## src/rtl/muldiv_unit.sv

```systemverilog
// -----------------------------------------------------------------------------
// muldiv_unit
//   Iterative RV-M multiply/divide unit. Multiplies use shift-add and divides
//   use restoring radix-2, one bit per RUN cycle, on operand magnitudes. The
//   FIX state applies the result sign. Divide-by-zero and signed overflow skip
//   RUN. With MUL_SINGLE=1, multiplies finish in one cycle.
//
//   Parameters
//     XLEN        operand/result width (8..64)
//     MUL_SINGLE  1 = multiply ops complete in a single cycle
//
//   Ports
//     clk          rising-edge clock
//     rst          asynchronous active-high reset
//     start        request; operands, funct3 and rd_addr_in sampled on accept
//     funct3       RV-M operation select
//     rs1_data     dividend / multiplicand
//     rs2_data     divisor / multiplier
//     rd_addr_in   destination tag carried with the op
//     kill         flush; aborts any op in flight, overrides start
//     busy         op in progress (RUN or FIX)
//     stall_req    hold upstream stages (busy or start accepted this cycle)
//     done         one-cycle completion pulse
//     result       registered result, held until the next done
//     rd_addr_out  tag of the completed op
// -----------------------------------------------------------------------------
module muldiv_unit #(
  parameter int XLEN       = 32,
  parameter int MUL_SINGLE = 0
) (
  input  logic            clk,
  input  logic            rst,
  input  logic            start,
  input  logic [2:0]      funct3,
  input  logic [XLEN-1:0] rs1_data,
  input  logic [XLEN-1:0] rs2_data,
  input  logic [4:0]      rd_addr_in,
  input  logic            kill,
  output logic            busy,
  output logic            stall_req,
  output logic            done,
  output logic [XLEN-1:0] result,
  output logic [4:0]      rd_addr_out
);

  localparam int CW = $clog2(XLEN);

  localparam logic [1:0] S_IDLE = 2'd0;
  localparam logic [1:0] S_RUN  = 2'd1;
  localparam logic [1:0] S_FIX  = 2'd2;
  localparam logic [1:0] S_DONE = 2'd3;

  logic [1:0]      state;
  logic [CW-1:0]   cnt;

  // Latched operation context
  logic [2:0]      op;
  logic [4:0]      tag;
  logic            neg1;      // rs1 was negative (signed view)
  logic            neg2;      // rs2 was negative (signed view)
  logic            bypass;    // special-case divide: lo already holds result
  logic [XLEN:0]   acc;       // multiply high half / divide partial remainder
  logic [XLEN-1:0] lo;        // multiply low half / divide quotient
  logic [XLEN:0]   opd;       // multiplicand or divisor magnitude

  // ---------------------------------------------------------------------------
  // Request decode
  // ---------------------------------------------------------------------------
  logic            accept;
  logic            rs1_signed, rs2_signed;
  logic            sign1, sign2;
  logic [XLEN:0]   ext1, ext2, mag1, mag2;
  logic            div_zero, div_ovf, special;
  logic [XLEN-1:0] special_val;
  logic            single_mul;

  assign accept    = start & ~kill & ~rst & ((state == S_IDLE) || (state == S_DONE));
  assign busy      = (state == S_RUN) || (state == S_FIX);
  assign stall_req = busy | accept;
  assign done      = (state == S_DONE);

  // NOTE: every always_comb output gets a default first so no path leaves it
  // unassigned, which would otherwise infer a latch.
  always_comb begin
    rs1_signed = 1'b0;
    rs2_signed = 1'b0;
    case (funct3)
      3'b000, 3'b001, 3'b100, 3'b110: begin
        rs1_signed = 1'b1;
        rs2_signed = 1'b1;
      end
      3'b010:  rs1_signed = 1'b1;
      default: ;
    endcase
  end

  // Magnitudes are XLEN+1 wide so the minimum negative value negates exactly.
  assign sign1 = rs1_signed & rs1_data[XLEN-1];
  assign sign2 = rs2_signed & rs2_data[XLEN-1];
  assign ext1  = {sign1, rs1_data};
  assign ext2  = {sign2, rs2_data};
  assign mag1  = sign1 ? -ext1 : ext1;
  assign mag2  = sign2 ? -ext2 : ext2;

  assign div_zero = (rs2_data == '0);
  assign div_ovf  = ((funct3 == 3'b100) || (funct3 == 3'b110)) &&
                    (rs1_data == {1'b1, {(XLEN-1){1'b0}}}) && (rs2_data == '1);
  assign special  = funct3[2] & (div_zero | div_ovf);

  // funct3[1] distinguishes REM/REMU from DIV/DIVU.
  always_comb begin
    special_val = '0;
    if (div_zero) special_val = funct3[1] ? rs1_data : '1;
    else          special_val = funct3[1] ? '0 : rs1_data;
  end

  assign single_mul = (MUL_SINGLE != 0) && !funct3[2];

  // Single-cycle multiply datapath (optimised away when MUL_SINGLE=0)
  logic [2*XLEN-1:0] sp_mag, sp;
  logic [XLEN-1:0]   single_res;

  assign sp_mag     = {{XLEN{1'b0}}, mag1[XLEN-1:0]} * {{XLEN{1'b0}}, mag2[XLEN-1:0]};
  assign sp         = (sign1 ^ sign2) ? -sp_mag : sp_mag;
  assign single_res = (funct3[1:0] == 2'b00) ? sp[XLEN-1:0] : sp[2*XLEN-1:XLEN];

  // ---------------------------------------------------------------------------
  // Iteration step
  // ---------------------------------------------------------------------------
  logic [XLEN:0]   mul_add, mul_sum;
  logic [XLEN:0]   div_shift, div_diff;
  logic            div_ge;
  logic [XLEN:0]   acc_next;
  logic [XLEN-1:0] lo_next;

  assign mul_add   = lo[0] ? opd : '0;
  assign mul_sum   = acc + mul_add;
  assign div_shift = {acc[XLEN-1:0], lo[XLEN-1]};
  assign div_diff  = div_shift - opd;
  assign div_ge    = (div_shift >= opd);

  always_comb begin
    acc_next = acc;
    lo_next  = lo;
    if (op[2]) begin
      // Restoring divide: subtract only when the shifted remainder fits.
      acc_next = div_ge ? div_diff : div_shift;
      lo_next  = {lo[XLEN-2:0], div_ge};
    end else begin
      // Shift-add: conditionally add, then shift {acc, lo} right one bit.
      acc_next = {1'b0, mul_sum[XLEN:1]};
      lo_next  = {mul_sum[0], lo[XLEN-1:1]};
    end
  end

  // ---------------------------------------------------------------------------
  // Sign fix-up and result select
  // ---------------------------------------------------------------------------
  logic [2*XLEN-1:0] prod, prod_s;
  logic [XLEN-1:0]   quo_s, rem_s, fix_res;

  assign prod   = {acc[XLEN-1:0], lo};
  assign prod_s = (neg1 ^ neg2) ? -prod : prod;
  assign quo_s  = (neg1 ^ neg2) ? -lo : lo;
  assign rem_s  = neg1 ? -acc[XLEN-1:0] : acc[XLEN-1:0];

  always_comb begin
    fix_res = '0;
    if (bypass)                fix_res = lo;
    else if (op[2])            fix_res = op[1] ? rem_s : quo_s;
    else if (op[1:0] == 2'b00) fix_res = prod_s[XLEN-1:0];
    else                       fix_res = prod_s[2*XLEN-1:XLEN];
  end

  // ---------------------------------------------------------------------------
  // Control state and architectural outputs
  // ---------------------------------------------------------------------------
  // NOTE: sequential state is written with non-blocking assignments only, so
  // every register samples pre-edge values regardless of statement order.
  always_ff @(posedge clk or posedge rst) begin
    if (rst) begin
      state       <= S_IDLE;
      cnt         <= '0;
      result      <= '0;
      rd_addr_out <= '0;
    end else if (kill) begin
      state <= S_IDLE;
    end else begin
      case (state)
        S_IDLE, S_DONE: begin
          if (start) begin
            if (single_mul) begin
              state       <= S_DONE;
              result      <= single_res;
              rd_addr_out <= rd_addr_in;
            end else if (special) begin
              state <= S_FIX;
            end else begin
              state <= S_RUN;
              cnt   <= CW'(XLEN - 1);
            end
          end else begin
            state <= S_IDLE;
          end
        end
        S_RUN: begin
          if (cnt == '0) state <= S_FIX;
          else           cnt   <= cnt - CW'(1);
        end
        S_FIX: begin
          state       <= S_DONE;
          result      <= fix_res;
          rd_addr_out <= tag;
        end
        default: state <= S_IDLE;
      endcase
    end
  end

  // NOTE: the datapath registers carry no reset; they are always loaded on
  // accept before being used, and nothing observes them while IDLE.
  always_ff @(posedge clk) begin
    if (accept) begin
      op     <= funct3;
      tag    <= rd_addr_in;
      neg1   <= sign1;
      neg2   <= sign2;
      bypass <= special;
      acc    <= '0;
      if (special) begin
        lo  <= special_val;
        opd <= mag2;
      end else if (funct3[2]) begin
        lo  <= mag1[XLEN-1:0];
        opd <= mag2;
      end else begin
        lo  <= mag2[XLEN-1:0];
        opd <= mag1;
      end
    end else if (state == S_RUN) begin
      acc <= acc_next;
      lo  <= lo_next;
    end
  end

endmodule

```

## config.mk

```make
export PLATFORM = asap7
export DESIGN_NAME = muldiv_unit
export DESIGN_NICKNAME = d
export VERILOG_FILES = /design/src/rtl/muldiv_unit.sv
export SDC_FILE = /design/constraint.sdc
export NUM_CORES = 1
export LEC_CHECK = 0
export BUFFER_PORTS_ARGS = -buffer_cell BUFx4_ASAP7_75t_R
export CAP_MARGIN = 20
export CELL_PAD_IN_SITES_DETAIL_PLACEMENT = 1
export CELL_PAD_IN_SITES_GLOBAL_PLACEMENT = 1
export CORE_ASPECT_RATIO = 0.75
export CORE_UTILIZATION = 50
export CORNER = BC
export CTS_BUF_LIST = BUFx16f_ASAP7_75t_R
export CTS_CLUSTER_DIAMETER = 30
export DETAILED_ROUTE_END_ITERATION = 8
export PLACE_DENSITY = 0.89
export SLEW_MARGIN = 30
export SYNTH_ARGS = -nofsm -noshare
export SYNTH_HDL_FRONTEND = slang
export SYNTH_SLANG_ARGS = --single-unit
```

## constraint.sdc

```tcl
# times in ps, capacitances in fF
create_clock -name clk -period 540 [get_ports clk]
set_input_delay 81 -clock clk [delete_from_list [all_inputs] [get_ports clk]]
set_output_delay 81 -clock clk [all_outputs]
set_load 2 [all_outputs]
```

==> metrics.log, run 1 <==
[metrics] result of the run: completed
[metrics] share of flip-flops with an asynchronous set or reset after synthesis: 0.289
[metrics] worst endpoint required time: 586 ps
[metrics] Pins Over Slew Limit: 0
[metrics] total area of sequential cells: between 40 and 50 um^2
[metrics] number of max-cap violations: 0
[metrics] areal power density over the cells: roughly 25000 nW/um^2
[metrics] routed vias/inst: 9.54
[metrics] buffer and inverter count on the worst path: 1
[metrics] Crit path max-delay family: compound AO/OA/AOI/OAI gates
[metrics] maximum net fanout on the critical path: 21
[metrics] setup repair after global routing missed its margin: no
[metrics] number of inserted filler cells in the final layout: 4037
[metrics] sequential cell area fraction in the yosys report: 0.167
[metrics] Peak supply drop: 8870 uV
[metrics] Ys Warns: 1
[metrics] critical path cell sequence: INVx1, OA211x2, AO21x1, OA21x2, AO32x1, OAI21x1, NAND3x1, AND3x1, XNOR2x2, AO222x2
[metrics] delay of the slowest cell on the worst path: roughly 81 ps
[metrics] Achievable Freq: between 2000 and 2500 MHz
[metrics] initial drt markers: 693
[metrics] worst slack after detailed placement: 116 ps
[metrics] type of element capturing the critical path: flip-flop
[metrics] Avg Synthesized Cell Area: 0.116 um^2
[metrics] portion of the clock cycle consumed by the worst path in the final layout: 0.807
[metrics] cells resized by post-CTS repair: 0
[metrics] clock buffer count from CTS: 17
[metrics] clock-pin slew reported for the worst setup and hold paths after clock tree synthesis: ~13 ps
[metrics] Core ar.: 568 um^2
[metrics] cell taking the most area after synthesis: XNOR2x2
[metrics] finished layout cell area: just over 300 um^2
[metrics] Clock Sink Count: approximately 150
[metrics] placed wire-length estimate: 7210 um
[metrics] floorplan die height: 22.8 um
[metrics] routed wire length: around 9400 um
[metrics] area share of the largest cell type after synthesis: 0.123
[metrics] number of hold-slack violations in the final timing report: 0
[metrics] Worst-Skew Late Latency: 53 ps
[metrics] number of standard cells after synthesis: 2492
[metrics] total setup buffers inserted after CTS: 0
[metrics] M2 Routed Length: 3260 um
[metrics] global-route wire length before repair: 13600 um
[metrics] gr ovfl total: 0
[metrics] final number of setup-violating endpoints: 0
[metrics] initial core utilization: 0.507
[metrics] most frequently used flop master after synthesis: DFFHQNx1
[metrics] Tightest Pin Transition: about 220 ps
[metrics] min cycle time layout: 436 ps
[metrics] H-Tree Level Count: 4
[metrics] Final ANT Viol Nets: 0
[metrics] M4 wire length: 1770 um
[metrics] clock root buffer master: BUFx16f
[metrics] slew margin rel.: 0.320
[metrics] top cells by area in the synthesized netlist: XNOR2x2 12%, DFFHQNx1 11%, AO21x1 9.4%, DFFASRHQNx1 5.8%, AND2x2 5.2%
[metrics] weighted congestion at the end of routability-driven global placement: 0.649
[metrics] routed length on M3: 4190 um
[metrics] count of cell types in the netlist: 61
[metrics] # nets final: about 2600
[metrics] post-route clock skew: 7.07 ps
[metrics] num ports: between 100 and 150
[metrics] final total negative setup slack: 0 ps
[metrics] all-layer global routing usage: 0.160
[metrics] first drt pass iteration count: 6
[metrics] average wire per standard cell: 3.50 um
[metrics] routed vias: 25600
[metrics] utilization after layout: 0.532
[metrics] Crit Path Class: reg2reg
[metrics] placement-stage cell area: 294 um^2
[metrics] slowest CP cell: DFFHQNx1
[metrics] layout cell share with drive strength beyond 1: 0.397
[metrics] Critical Path Start Type: flip-flop
[metrics] multi-input logic area: 216 um^2
[metrics] number of placement rows: 76
[metrics] TritonCTS clock tree: built
[metrics] number of register bits inferred by synthesis: between 150 and 200
[metrics] total leakage power: 204 nW
[metrics] buffers added on ports: 115
[metrics] number of global-route vias before repair: around 22000
[metrics] largest net degree at the start of global routing: 97
[metrics] Syn-to-layout area delta: 4.89%
[metrics] residual DRC count: 0
[metrics] Post-CTS Hold Buffers: 0
[metrics] Hold/Removal Path Class: reg2reg
[metrics] worst setup margin: 104 ps
[metrics] Syn Std Cell Area: about 290 um^2
[metrics] DIE WIDTH: 29.7 um
[metrics] signal arrival time at the worst endpoint: roughly 480 ps
[metrics] # diodes: 0
[metrics] maximum buffer depth of the clock tree: 2
[metrics] Die Footprint: 678 um^2
[state kept, by name (all words and copies together) (netlist names)]
name         flops
neg2             1
bypass           1
cnt              5
lo              32
rd_addr_out      5
tag              5
op               3
neg1             1
opd             32
acc             33
result          32
state            2
[placed cells by master (no fill, tap or decap), drive strengths merged, types with 38 or more instances in the layout]
| cell type | synthesis | final |
|---|---|---|
| BUF | 211 | 157 |
| OAI21 | 71 | 71 |
| OR3 | 101 | 101 |
| AO221 | 39 | 39 |
| DFFHQN | 108 | 108 |
| DFFASRHQN | 44 | 44 |
| AOI21 | 38 | 38 |
| XNOR2 | 226 | 226 |
| INV | 178 | 187 |
| NOR2 | 112 | 112 |
| OR2 | 44 | 44 |
| AND4 | 58 | 58 |
| AND3 | 122 | 122 |
| AO21 | 310 | 310 |
| OA21 | 132 | 132 |
| OA211 | 103 | 103 |
| XOR2 | 47 | 47 |
| AND2 | 173 | 173 |
| NAND2 | 139 | 139 |
| TIEHI | 1 | 44 |
[per-layer routing]
metal | part of all wire | up-vias | track usage
M2 | 0.35 | 14000 | 0.389
M1 | - | 8761 | -
M5 | 0.018 | 14 | 0.0222
M4 | 0.19 | 209 | 0.0762
M6 | 0.0015 | 0 | 0
M3 | 0.45 | 2651 | 0.297
M7 | 0 | - | 0
[cell usage after synthesis, drive strengths merged (16+ instances only)]
cell       instances
XNOR2            226
AND2             173
AO32              37
MAJ               32
OAI21             71
AOI21             38
AND4              58
BUF              211
AO21             310
AO221             39
OR2               44
NOR2             112
OA21             132
AND5              23
OR4               22
NAND2            139
INV              178
XOR2              47
OA211            103
OAI22             16
DFFHQN           108
AND3             122
DFFASRHQN         44
OR3              101
[where the power goes]
part | total (mW) | leakage [nW] | internal [mW] | switching, mW
logic | 5.58 | 175 | 2.98 | 2.60
clock network | 0.558 | 6.97 | 0.312 | 0.245
registers | 1.36 | 22.0 | 0.818 | 0.544
[worst reg2reg max path: stages (launching register included)]
cell and delay [ps]:
DFFHQNx1 81, INVx1 69, OA211x2 33, AO21x1 17
OA21x2 20, AO32x1 30, OAI21x1 16, NAND3x1 72
AND3x1 40, XNOR2x2 26, AO222x2 29
[logic make-up after synthesis]
logic type | Yosys count | synth area share
compound gates | 829 | 0.320
simple gates | 814 | 0.262
buf+inv | 389 | 0.0834
xor+xnor | 273 | 0.152
flops | 152 | 0.167
fa+ha+maj | 34 | 0.0160
other cells | 1 | 0.000152
[final cells by class]
cell class	instances	area share
tie cells	44	0.00636
repair buffers	140	0.0476
clock inverters	15	0.00959
clock buffers	17	0.0180
inverters	178	0.0261
flip-flops and latches	152	0.159
well taps	191	0.0184
multi-input cells	1950	0.715
[final timing paths]
path / startpoint / end / slack, ps / depth (start not counted)
worst max-delay path: acc[13] / acc[7] / 104 / 10
worst max register to register: acc[13] / acc[7] / 104 / 10
worst min-delay path: cnt[4] / cnt[4] / 39 / 1
min in group asynchronous: rst / state[1] / 61 / 3
max in group asynchronous: rst / result[31] / 436 / 3
worst min register to register: cnt[4] / cnt[4] / 39 / 1
[stage by stage]
stage          instances  power [mW]  hold WS, ps
4_1_cts             2686        7.36         39.0
6_report            2687        7.50         39.0
3_3_place_gp        2654        6.71         37.9
5_1_grt             2687        7.64         41.2
2_1_floorplan       2535        6.10         36.9
3_5_place_dp        2654        6.80         39.1
Power figures use the tool's default switching activity.
==> inputs of run 2 (changes only) <==
Settings changed: CORE_UTILIZATION 50 to 45, PLACE_DENSITY 0.89 to 0.85.
Clock period 540 ps to 350 ps, I/O delays scaled along.
==> run 2 against run 1 <==
The run now ends with setup timing unresolved. Clock skew increased by 0.94 ps. Maximum frequency increased by 23%. Worst setup slack got worse by 110 ps. First-iteration DRC count increased by 24%. Final area increased by 4.6%. Sequential share of layout area decreased by 0.70 points. Non-clock buffer count increased by 150. Clock-buffer cell count increased by 1. Register-to-register slack got worse by 110 ps. Sequential power increased by 24%. Hold slack got worse by 19 ps. Power increased by 60%. Critical endpoint is now acc[25]. Largest power group unchanged.
==> metrics.log, run 2 (same netlist as run 1, synthesis figures left out) <==
[metrics] weighted congestion at the end of routability-driven global placement: 0.659 (was 0.649)
[metrics] Syn-to-layout area delta: 9.70% (was 4.89%)
[metrics] M2 Routed Length: 3460 um (was 3260 um)
[metrics] final cell count without fillers: 2847 (was 2687)
[metrics] routed vias/inst: 9.32 (was 9.54)
[metrics] result of the run: finished with violations (was completed)
[metrics] signal arrival time at the worst endpoint: 388 ps (was 482 ps)
[metrics] maximum buffer depth of the clock tree: 2 (unchanged)
[metrics] Worst-Skew Late Latency: 53 ps (about the same)
[metrics] Peak supply drop: 12900 uV (was 8870 uV)
[metrics] portion of the clock cycle consumed by the worst path in the final layout: 1.01 (was 0.807)
[metrics] areal power density over the cells: 37900 nW/um^2 (was 24800 nW/um^2)
[metrics] gr ovfl total: 0 (unchanged)
[metrics] Internal Power: 6.62 mW (was 4.11 mW)
[metrics] clock-pin slew reported for the worst setup and hold paths after clock tree synthesis: 12 ps (was 13 ps)
[metrics] violations in the final reports: setup timing
[metrics] number of inserted filler cells in the final layout: 4357 (was 4037)
[metrics] layout cell share with drive strength beyond 1: 0.432 (was 0.397)
[metrics] worst slack after detailed placement: 7.41 ps (was 116 ps)
[metrics] Tightest Pin Transition: 162 ps (was 218 ps)
[metrics] placed cell count: 2813 (was 2654)
[metrics] Clock Sink Count: 152 (unchanged)
[metrics] total leakage power: 216 nW (was 204 nW)
[metrics] Post-CTS Hold Buffers: 0 (unchanged)
[metrics] register bank with the most flops: acc (unchanged)
[metrics] Core ar.: 630 um^2 (was 568 um^2)
[metrics] number of max-cap violations: 0 (unchanged)
[metrics] share of power burned in the clock network: 0.073 (was 0.074)
[metrics] routed vias: 26500 (was 25600)
[metrics] worst setup margin: -3.25 ps (was 104 ps)
[metrics] post-route clock skew: 8.01 ps (was 7.07 ps)
[metrics] global-route wire length before repair: 14500 um (was 13600 um)
[metrics] initial drt markers: 862 (was 693)
[metrics] DIE WIDTH: 31.2 um (was 29.7 um)
[metrics] number of flip-flops under the largest register name: 33 (unchanged)
[metrics] final total negative setup slack: -8.90 ps (was 0 ps)
[metrics] min cycle time layout: 353 ps (was 436 ps)
[metrics] placed wire-length estimate: 7960 um (was 7210 um)
[metrics] top routing layer in use: M6 (unchanged)
[metrics] Hold/Removal Path Class: in2reg (was reg2reg)
[metrics] net switching fraction of the power: 0.448 (was 0.452)
[metrics] NetSw: 5.38 mW (was 3.39 mW)
[metrics] logic gate share of total power: 0.785 (was 0.744)
[metrics] setup repair after global routing missed its margin: yes (was no)
[metrics] clock root buffer master: BUFx16f (unchanged)
[metrics] number of placement rows: 80 (was 76)
[metrics] Die Footprint: 747 um^2 (was 678 um^2)
[metrics] final number of setup-violating endpoints: 5 (was 0)
[metrics] worst endpoint required time: 385 ps (was 586 ps)
[metrics] maximum net fanout on the critical path: 8 (was 21)
[metrics] num ports: 116 (unchanged)
[metrics] placement-stage cell area: 308 um^2 (was 294 um^2)
[metrics] initial core utilization: 0.458 (was 0.507)
[metrics] all-layer global routing usage: 0.159 (was 0.160)
[metrics] sequential share of power: 0.141 (was 0.182)
[metrics] Achievable Freq: 2830 MHz (was 2300 MHz)
[metrics] Final ANT Viol Nets: 0 (unchanged)
[metrics] Critical Path Start Type: flip-flop (unchanged)
[metrics] most frequent standard cell in the layout excluding fill and tap cells: AO21x1 (unchanged)
[metrics] number of hold-slack violations in the final timing report: 0 (unchanged)
[metrics] routed wire length: 10100 um (was 9400 um)
[metrics] Crit Path Class: reg2reg (unchanged)
[metrics] H-Tree Level Count: 4 (unchanged)
[metrics] clock buffer count from CTS: 17 (unchanged)
[metrics] number of global-route vias before repair: 23200 (was 22300)
[metrics] finished layout cell area: 316 um^2 (was 303 um^2)
[metrics] M4 wire length: 2060 um (was 1770 um)
[metrics] TritonCTS clock tree: built (unchanged)
[metrics] type of element capturing the critical path: flip-flop (unchanged)
[metrics] slew margin rel.: 0.494 (was 0.320)
[metrics] commonest cells after routing, fill and taps aside: 309 x AO21x1, 221 x XNOR2x2, 174 x INVx1, 171 x AND2x2, 163 x BUFx3 (was 309 x AO21x1, 221 x XNOR2x2, 175 x INVx1, 171 x AND2x2, 139 x NAND2x1)
[metrics] # nets final: 2711 (was 2561)
[metrics] Pins Over Slew Limit: 0 (unchanged)
[metrics] average wire per standard cell: 3.55 um (was 3.50 um)
[metrics] residual DRC count: 0 (unchanged)
[metrics] largest net degree at the start of global routing: 53 (was 97)
[metrics] routed length on M3: 4360 um (was 4190 um)
[metrics] # diodes: 0 (unchanged)
[metrics] floorplan die height: 23.9 um (was 22.8 um)
[metrics] buffers added on ports: 115 (unchanged)
[metrics] first drt pass iteration count: 6 (unchanged)
run 2: cell types whose count changed in the layout (fill, tap and decap cells not counted):
cell,before,now
BUFx6f,4,12
CKINVDCx6p67,2,1
NAND2x2,0,1
BUFx3,20,163
NAND2x1,139,138
INVx1,175,174
CKINVDCx5p33,2,3
INVx5,4,1
INVx3,1,4
run 2: metrics by stage:
step / utilization / hold WS (ps) / power [mW]
global route: 0.502 / 17.7 / 12.2
global placement: 0.488 / 37.8 / 10.8
finish: 0.502 / 19.8 / 12.0
detailed placement: 0.488 / 38.3 / 10.9
floorplan: - / 36.9 / 9.46
CTS: 0.502 / 15.6 / 11.8
run 2: worst paths after layout:
path                               start          to  slack (ps)  depth (start not counted)
setup / recovery                 acc[24]     acc[25]          -3                         11
hold / removal             rd_addr_in[0]      tag[0]          20                          2
setup reg to reg                 acc[24]     acc[25]          -3                         11
hold reg to reg                   cnt[4]      cnt[4]          39                          1
max in group asynchronous            rst  result[29]         272                          3
min in group asynchronous            rst      cnt[4]          33                          3
run 2: per-layer routing:
layer,GRT usage,vias up
M1,-,9065
M2,0.382,14500
M3,0.287,2689
M4,0.0916,260
M5,0.0211,20
M6,0.00254,0
M7,0,-
run 2: area by class of cell:
class                   instances  area (um^2)  share of cell area
tie cells                      44         1.92             0.00608
well taps                     201         5.86              0.0185
inverters                     178         7.89              0.0249
clock buffers                  18         5.77              0.0182
flip-flops and latches        152         48.2               0.152
repair buffers                290         27.7              0.0877
multi-input cells            1950          216               0.684
clock inverters                14         2.74             0.00866
run 2: power by group through the flow:
stage / clock [mW] / sequential, mW / combinational (mW)
after global routing: 0.901 / 1.70 / 9.62
after floorplan: 0 / 1.48 / 7.98
after detailed placement: 0 / 1.69 / 9.21
final: 0.882 / 1.69 / 9.42
after global placement: 0 / 1.69 / 9.08
after CTS: 0.878 / 1.67 / 9.25
run 2: what timing repair did:
action	in CTS	in global routing
setup buffers	0	2
gates resized for setup	0	1
setup endpoints to repair	0	5
run 2: critical path: stages (launching register included):
cell and delay (ps):
DFFHQNx1 62, XNOR2x2 33, AND4x1 32, AND2x2 23
AND3x1 20, NAND2x1 11, AND3x1 20, NAND3x1 40
BUFx3 31, AND3x1 22, XNOR2x2 26, AOI221x1 10
==> inputs of run 3 (changes only) <==
==> constraint.sdc (replaced) <==
# times in ps, capacitances in fF
create_clock -name clk -period 350 [get_ports clk]
set_input_delay 105 -clock clk [delete_from_list [all_inputs] [get_ports clk]]
set_output_delay 105 -clock clk [all_outputs]
set_load 2 [all_outputs]
==> run 3 against run 2 <==
The run still ends with setup timing unresolved. Combinational power increased by 0.8%. Non-clock buffer count is 80 higher. Sequential share of layout area is 0.33 points lower. Critical path depth grew 1. Global-route usage barely moved. Clock-buffer cell count fell by 1. Register-to-register slack is essentially flat. Highest routed layer unchanged.
==> metrics.log, run 3 (same netlist as run 1, synthesis figures left out) <==
[metrics] number of global-route vias before repair: 23600 (was 23200)
[metrics] largest net degree at the start of global routing: 48 (was 53)
[metrics] setup repair after global routing missed its margin: yes (unchanged)
[metrics] number of max-cap violations: 0 (unchanged)
[metrics] logic gate share of total power: 0.791 (was 0.785)
[metrics] initial drt markers: 697 (was 862)
[metrics] sequential share of power: 0.140 (was 0.141)
[metrics] number of inserted filler cells in the final layout: 4442 (was 4357)
[metrics] NetSw: 5.36 mW (was 5.38 mW)
[metrics] gr ovfl total: 0 (unchanged)
[metrics] number of placement rows: 80 (unchanged)
[metrics] Achievable Freq: 2840 MHz (was 2830 MHz)
[metrics] areal power density over the cells: 37200 nW/um^2 (was 37900 nW/um^2)
[metrics] weighted congestion at the end of routability-driven global placement: 0.674 (was 0.659)
[metrics] Internal Power: 6.66 mW (was 6.62 mW)
[metrics] floorplan die height: 23.9 um (unchanged)
[metrics] share of power burned in the clock network: 0.069 (was 0.073)
[metrics] number of flip-flops under the largest register name: 33 (unchanged)
[metrics] clock-pin slew reported for the worst setup and hold paths after clock tree synthesis: 13 ps (was 12 ps)
[metrics] commonest cells after routing, fill and taps aside: 308 x AO21x1, 236 x BUFx3, 221 x XNOR2x2, 175 x INVx1, 169 x AND2x2 (was 309 x AO21x1, 221 x XNOR2x2, 174 x INVx1, 171 x AND2x2, 163 x BUFx3)
[metrics] clock buffer count from CTS: 17 (unchanged)
[metrics] TritonCTS clock tree: built (unchanged)
[metrics] placed wire-length estimate: 8040 um (was 7960 um)
[metrics] num ports: 116 (unchanged)
[metrics] clock root buffer master: BUFx16f (unchanged)
[metrics] routed vias/inst: 9.13 (was 9.32)
[metrics] signal arrival time at the worst endpoint: 393 ps (was 388 ps)
[metrics] total leakage power: 223 nW (was 216 nW)
[metrics] Fin Hold WS: 38.5 ps (was 19.8 ps)
[metrics] worst setup margin: -2.23 ps (was -3.25 ps)
[metrics] buffers added on ports: 115 (unchanged)
[metrics] Tightest Pin Transition: 140 ps (was 162 ps)
[metrics] Final ANT Viol Nets: 0 (unchanged)
[metrics] net switching fraction of the power: 0.446 (was 0.448)
[metrics] number of hold-slack violations in the final timing report: 0 (unchanged)
[metrics] Worst-Skew Late Latency: 56 ps (was 53 ps)
[metrics] most frequent standard cell in the layout excluding fill and tap cells: AO21x1 (unchanged)
[metrics] Critical Path Start Type: flip-flop (unchanged)
[metrics] maximum net fanout on the critical path: 30 (was 8)
[metrics] placed cell count: 2885 (was 2813)
[metrics] Core ar.: 630 um^2 (unchanged)
[metrics] layout cell share with drive strength beyond 1: 0.450 (was 0.432)
[metrics] routed wire length: 10100 um (about the same)
[metrics] Power Total: 12.0 mW (about the same)
[metrics] violations in the final reports: setup timing (unchanged)
[metrics] initial core utilization: 0.458 (unchanged)
[metrics] finished layout cell area: 323 um^2 (was 316 um^2)
[metrics] Syn-to-layout area delta: 12.1% (was 9.70%)
[metrics] global-route wire length before repair: 14500 um (about the same)
[metrics] DIE WIDTH: 31.2 um (unchanged)
[metrics] slew margin rel.: 0.561 (was 0.494)
[metrics] Post-CTS Hold Buffers: 0 (unchanged)
[metrics] # diodes: 0 (unchanged)
[metrics] result of the run: finished with violations (unchanged)
[metrics] total area of sequential cells: 48.2 um^2 (unchanged)
[metrics] # nets final: 2791 (was 2711)
[metrics] register bank with the most flops: acc (unchanged)
[metrics] average wire per standard cell: 3.44 um (was 3.55 um)
[metrics] maximum buffer depth of the clock tree: 2 (unchanged)
[metrics] min cycle time layout: 352 ps (was 353 ps)
[metrics] Die Footprint: 747 um^2 (unchanged)
[metrics] first drt pass iteration count: 5 (was 6)
[metrics] final cell count without fillers: 2927 (was 2847)
[metrics] M4 wire length: 2100 um (was 2060 um)
[metrics] multi-input logic area: 217 um^2 (was 216 um^2)
[metrics] H-Tree Level Count: 4 (unchanged)
[metrics] worst endpoint required time: 391 ps (was 385 ps)
[metrics] portion of the clock cycle consumed by the worst path in the final layout: 1.01 (about the same)
[metrics] M2 Routed Length: 3410 um (was 3460 um)
[metrics] final number of setup-violating endpoints: 1 (was 5)
[metrics] Hold/Removal Path Class: reg2reg (was in2reg)
[metrics] type of element capturing the critical path: flip-flop (unchanged)
[metrics] residual DRC count: 0 (unchanged)
[metrics] routed length on M3: 4350 um (was 4360 um)
[metrics] worst slack after detailed placement: -35.5 ps (was 7.41 ps)
[metrics] post-route clock skew: 12.1 ps (was 8.01 ps)
[metrics] routed vias: 26700 (was 26500)
[metrics] placement-stage cell area: 315 um^2 (was 308 um^2)
[metrics] Clock Sink Count: 152 (unchanged)
[metrics] Crit Path Class: reg2reg (unchanged)
[metrics] Pins Over Slew Limit: 0 (unchanged)
[metrics] all-layer global routing usage: 0.159 (about the same)
[metrics] Peak supply drop: 11600 uV (was 12900 uV)
## run 3: cell types whose count changed in the layout (fill, tap and decap cells not counted), moves of 2 or more
| cell | previous run | this run |
|---|---|---|
| INVx6 | 2 | 0 |
| INVx4 | 2 | 4 |
| INVx5 | 1 | 4 |
| CKINVDCx8 | 2 | 0 |
| BUFx3 | 163 | 236 |
| AND2x4 | 2 | 4 |
| AND2x2 | 171 | 169 |
| BUFx6f | 12 | 19 |
## run 3: per-layer routing
layer | vias up | GRT usage | share of wire
M1 | 9223 | - | -
M2 | 14500 | 0.382 | 0.34
M3 | 2741 | 0.290 | 0.43
M4 | 243 | 0.0862 | 0.21
M5 | 9 | 0.0237 | 0.021
M6 | 0 | 0 | 0.00030
M7 | - | 0 | 0
## run 3: cell type report
type	instances	share of cell area
Tap cell	201	0.0181
Clock inverter	15	0.00690
Multi-Input combinational cell	1950	0.670
Sequential cell	152	0.149
Tie cell	44	0.00595
Clock buffer	17	0.0169
Inverter	178	0.0244
Timing Repair Buffer	370	0.109
## run 3: power by group through the flow
stage	clock network, mW	registers [mW]	logic, mW
detailed placement	0	1.69	9.27
CTS	0.827	1.67	9.33
global placement	0	1.68	9.13
finish	0.833	1.69	9.50
floorplan	0	1.48	7.98
global route	0.852	1.70	9.72
## run 3: path summary, 6_finish.rpt
check | from | slack (ps) | end | cells after the start
setup / recovery | lo[0] | -2 | acc[23] | 12
min in group asynchronous | rst | 77 | cnt[4] | 3
setup reg to reg | lo[0] | -2 | acc[23] | 12
max in group asynchronous | rst | 219 | result[28] | 3
hold reg to reg | cnt[4] | 38 | cnt[4] | 1
hold / removal | cnt[4] | 38 | cnt[4] | 1
## run 3: through the flow
step           TNS [ps]  utilization
5_1_grt           -9.57        0.513
3_5_place_dp      -1094        0.499
4_1_cts               0        0.513
2_1_floorplan      -592            -
6_report          -2.23        0.513
3_3_place_gp       -910        0.499
## run 3: timing repair
item                       4_1_cts  5_1_grt
setup endpoints to repair        9        9
setup buffers                    5        5
pin swaps                        4        7
gates resized for setup          3        4
## run 3: worst max-delay path: stages, from the launching register on
cell and delay [ps]:
DFFHQNx2 50, BUFx3 23, BUFx6f 21, OR3x1 34
AND4x1 19, AND3x1 17, AND3x1 16, AND3x1 13
OA211x2 32, OR3x2 31, XOR2x2 26, AND2x2 16
OA31x2 20
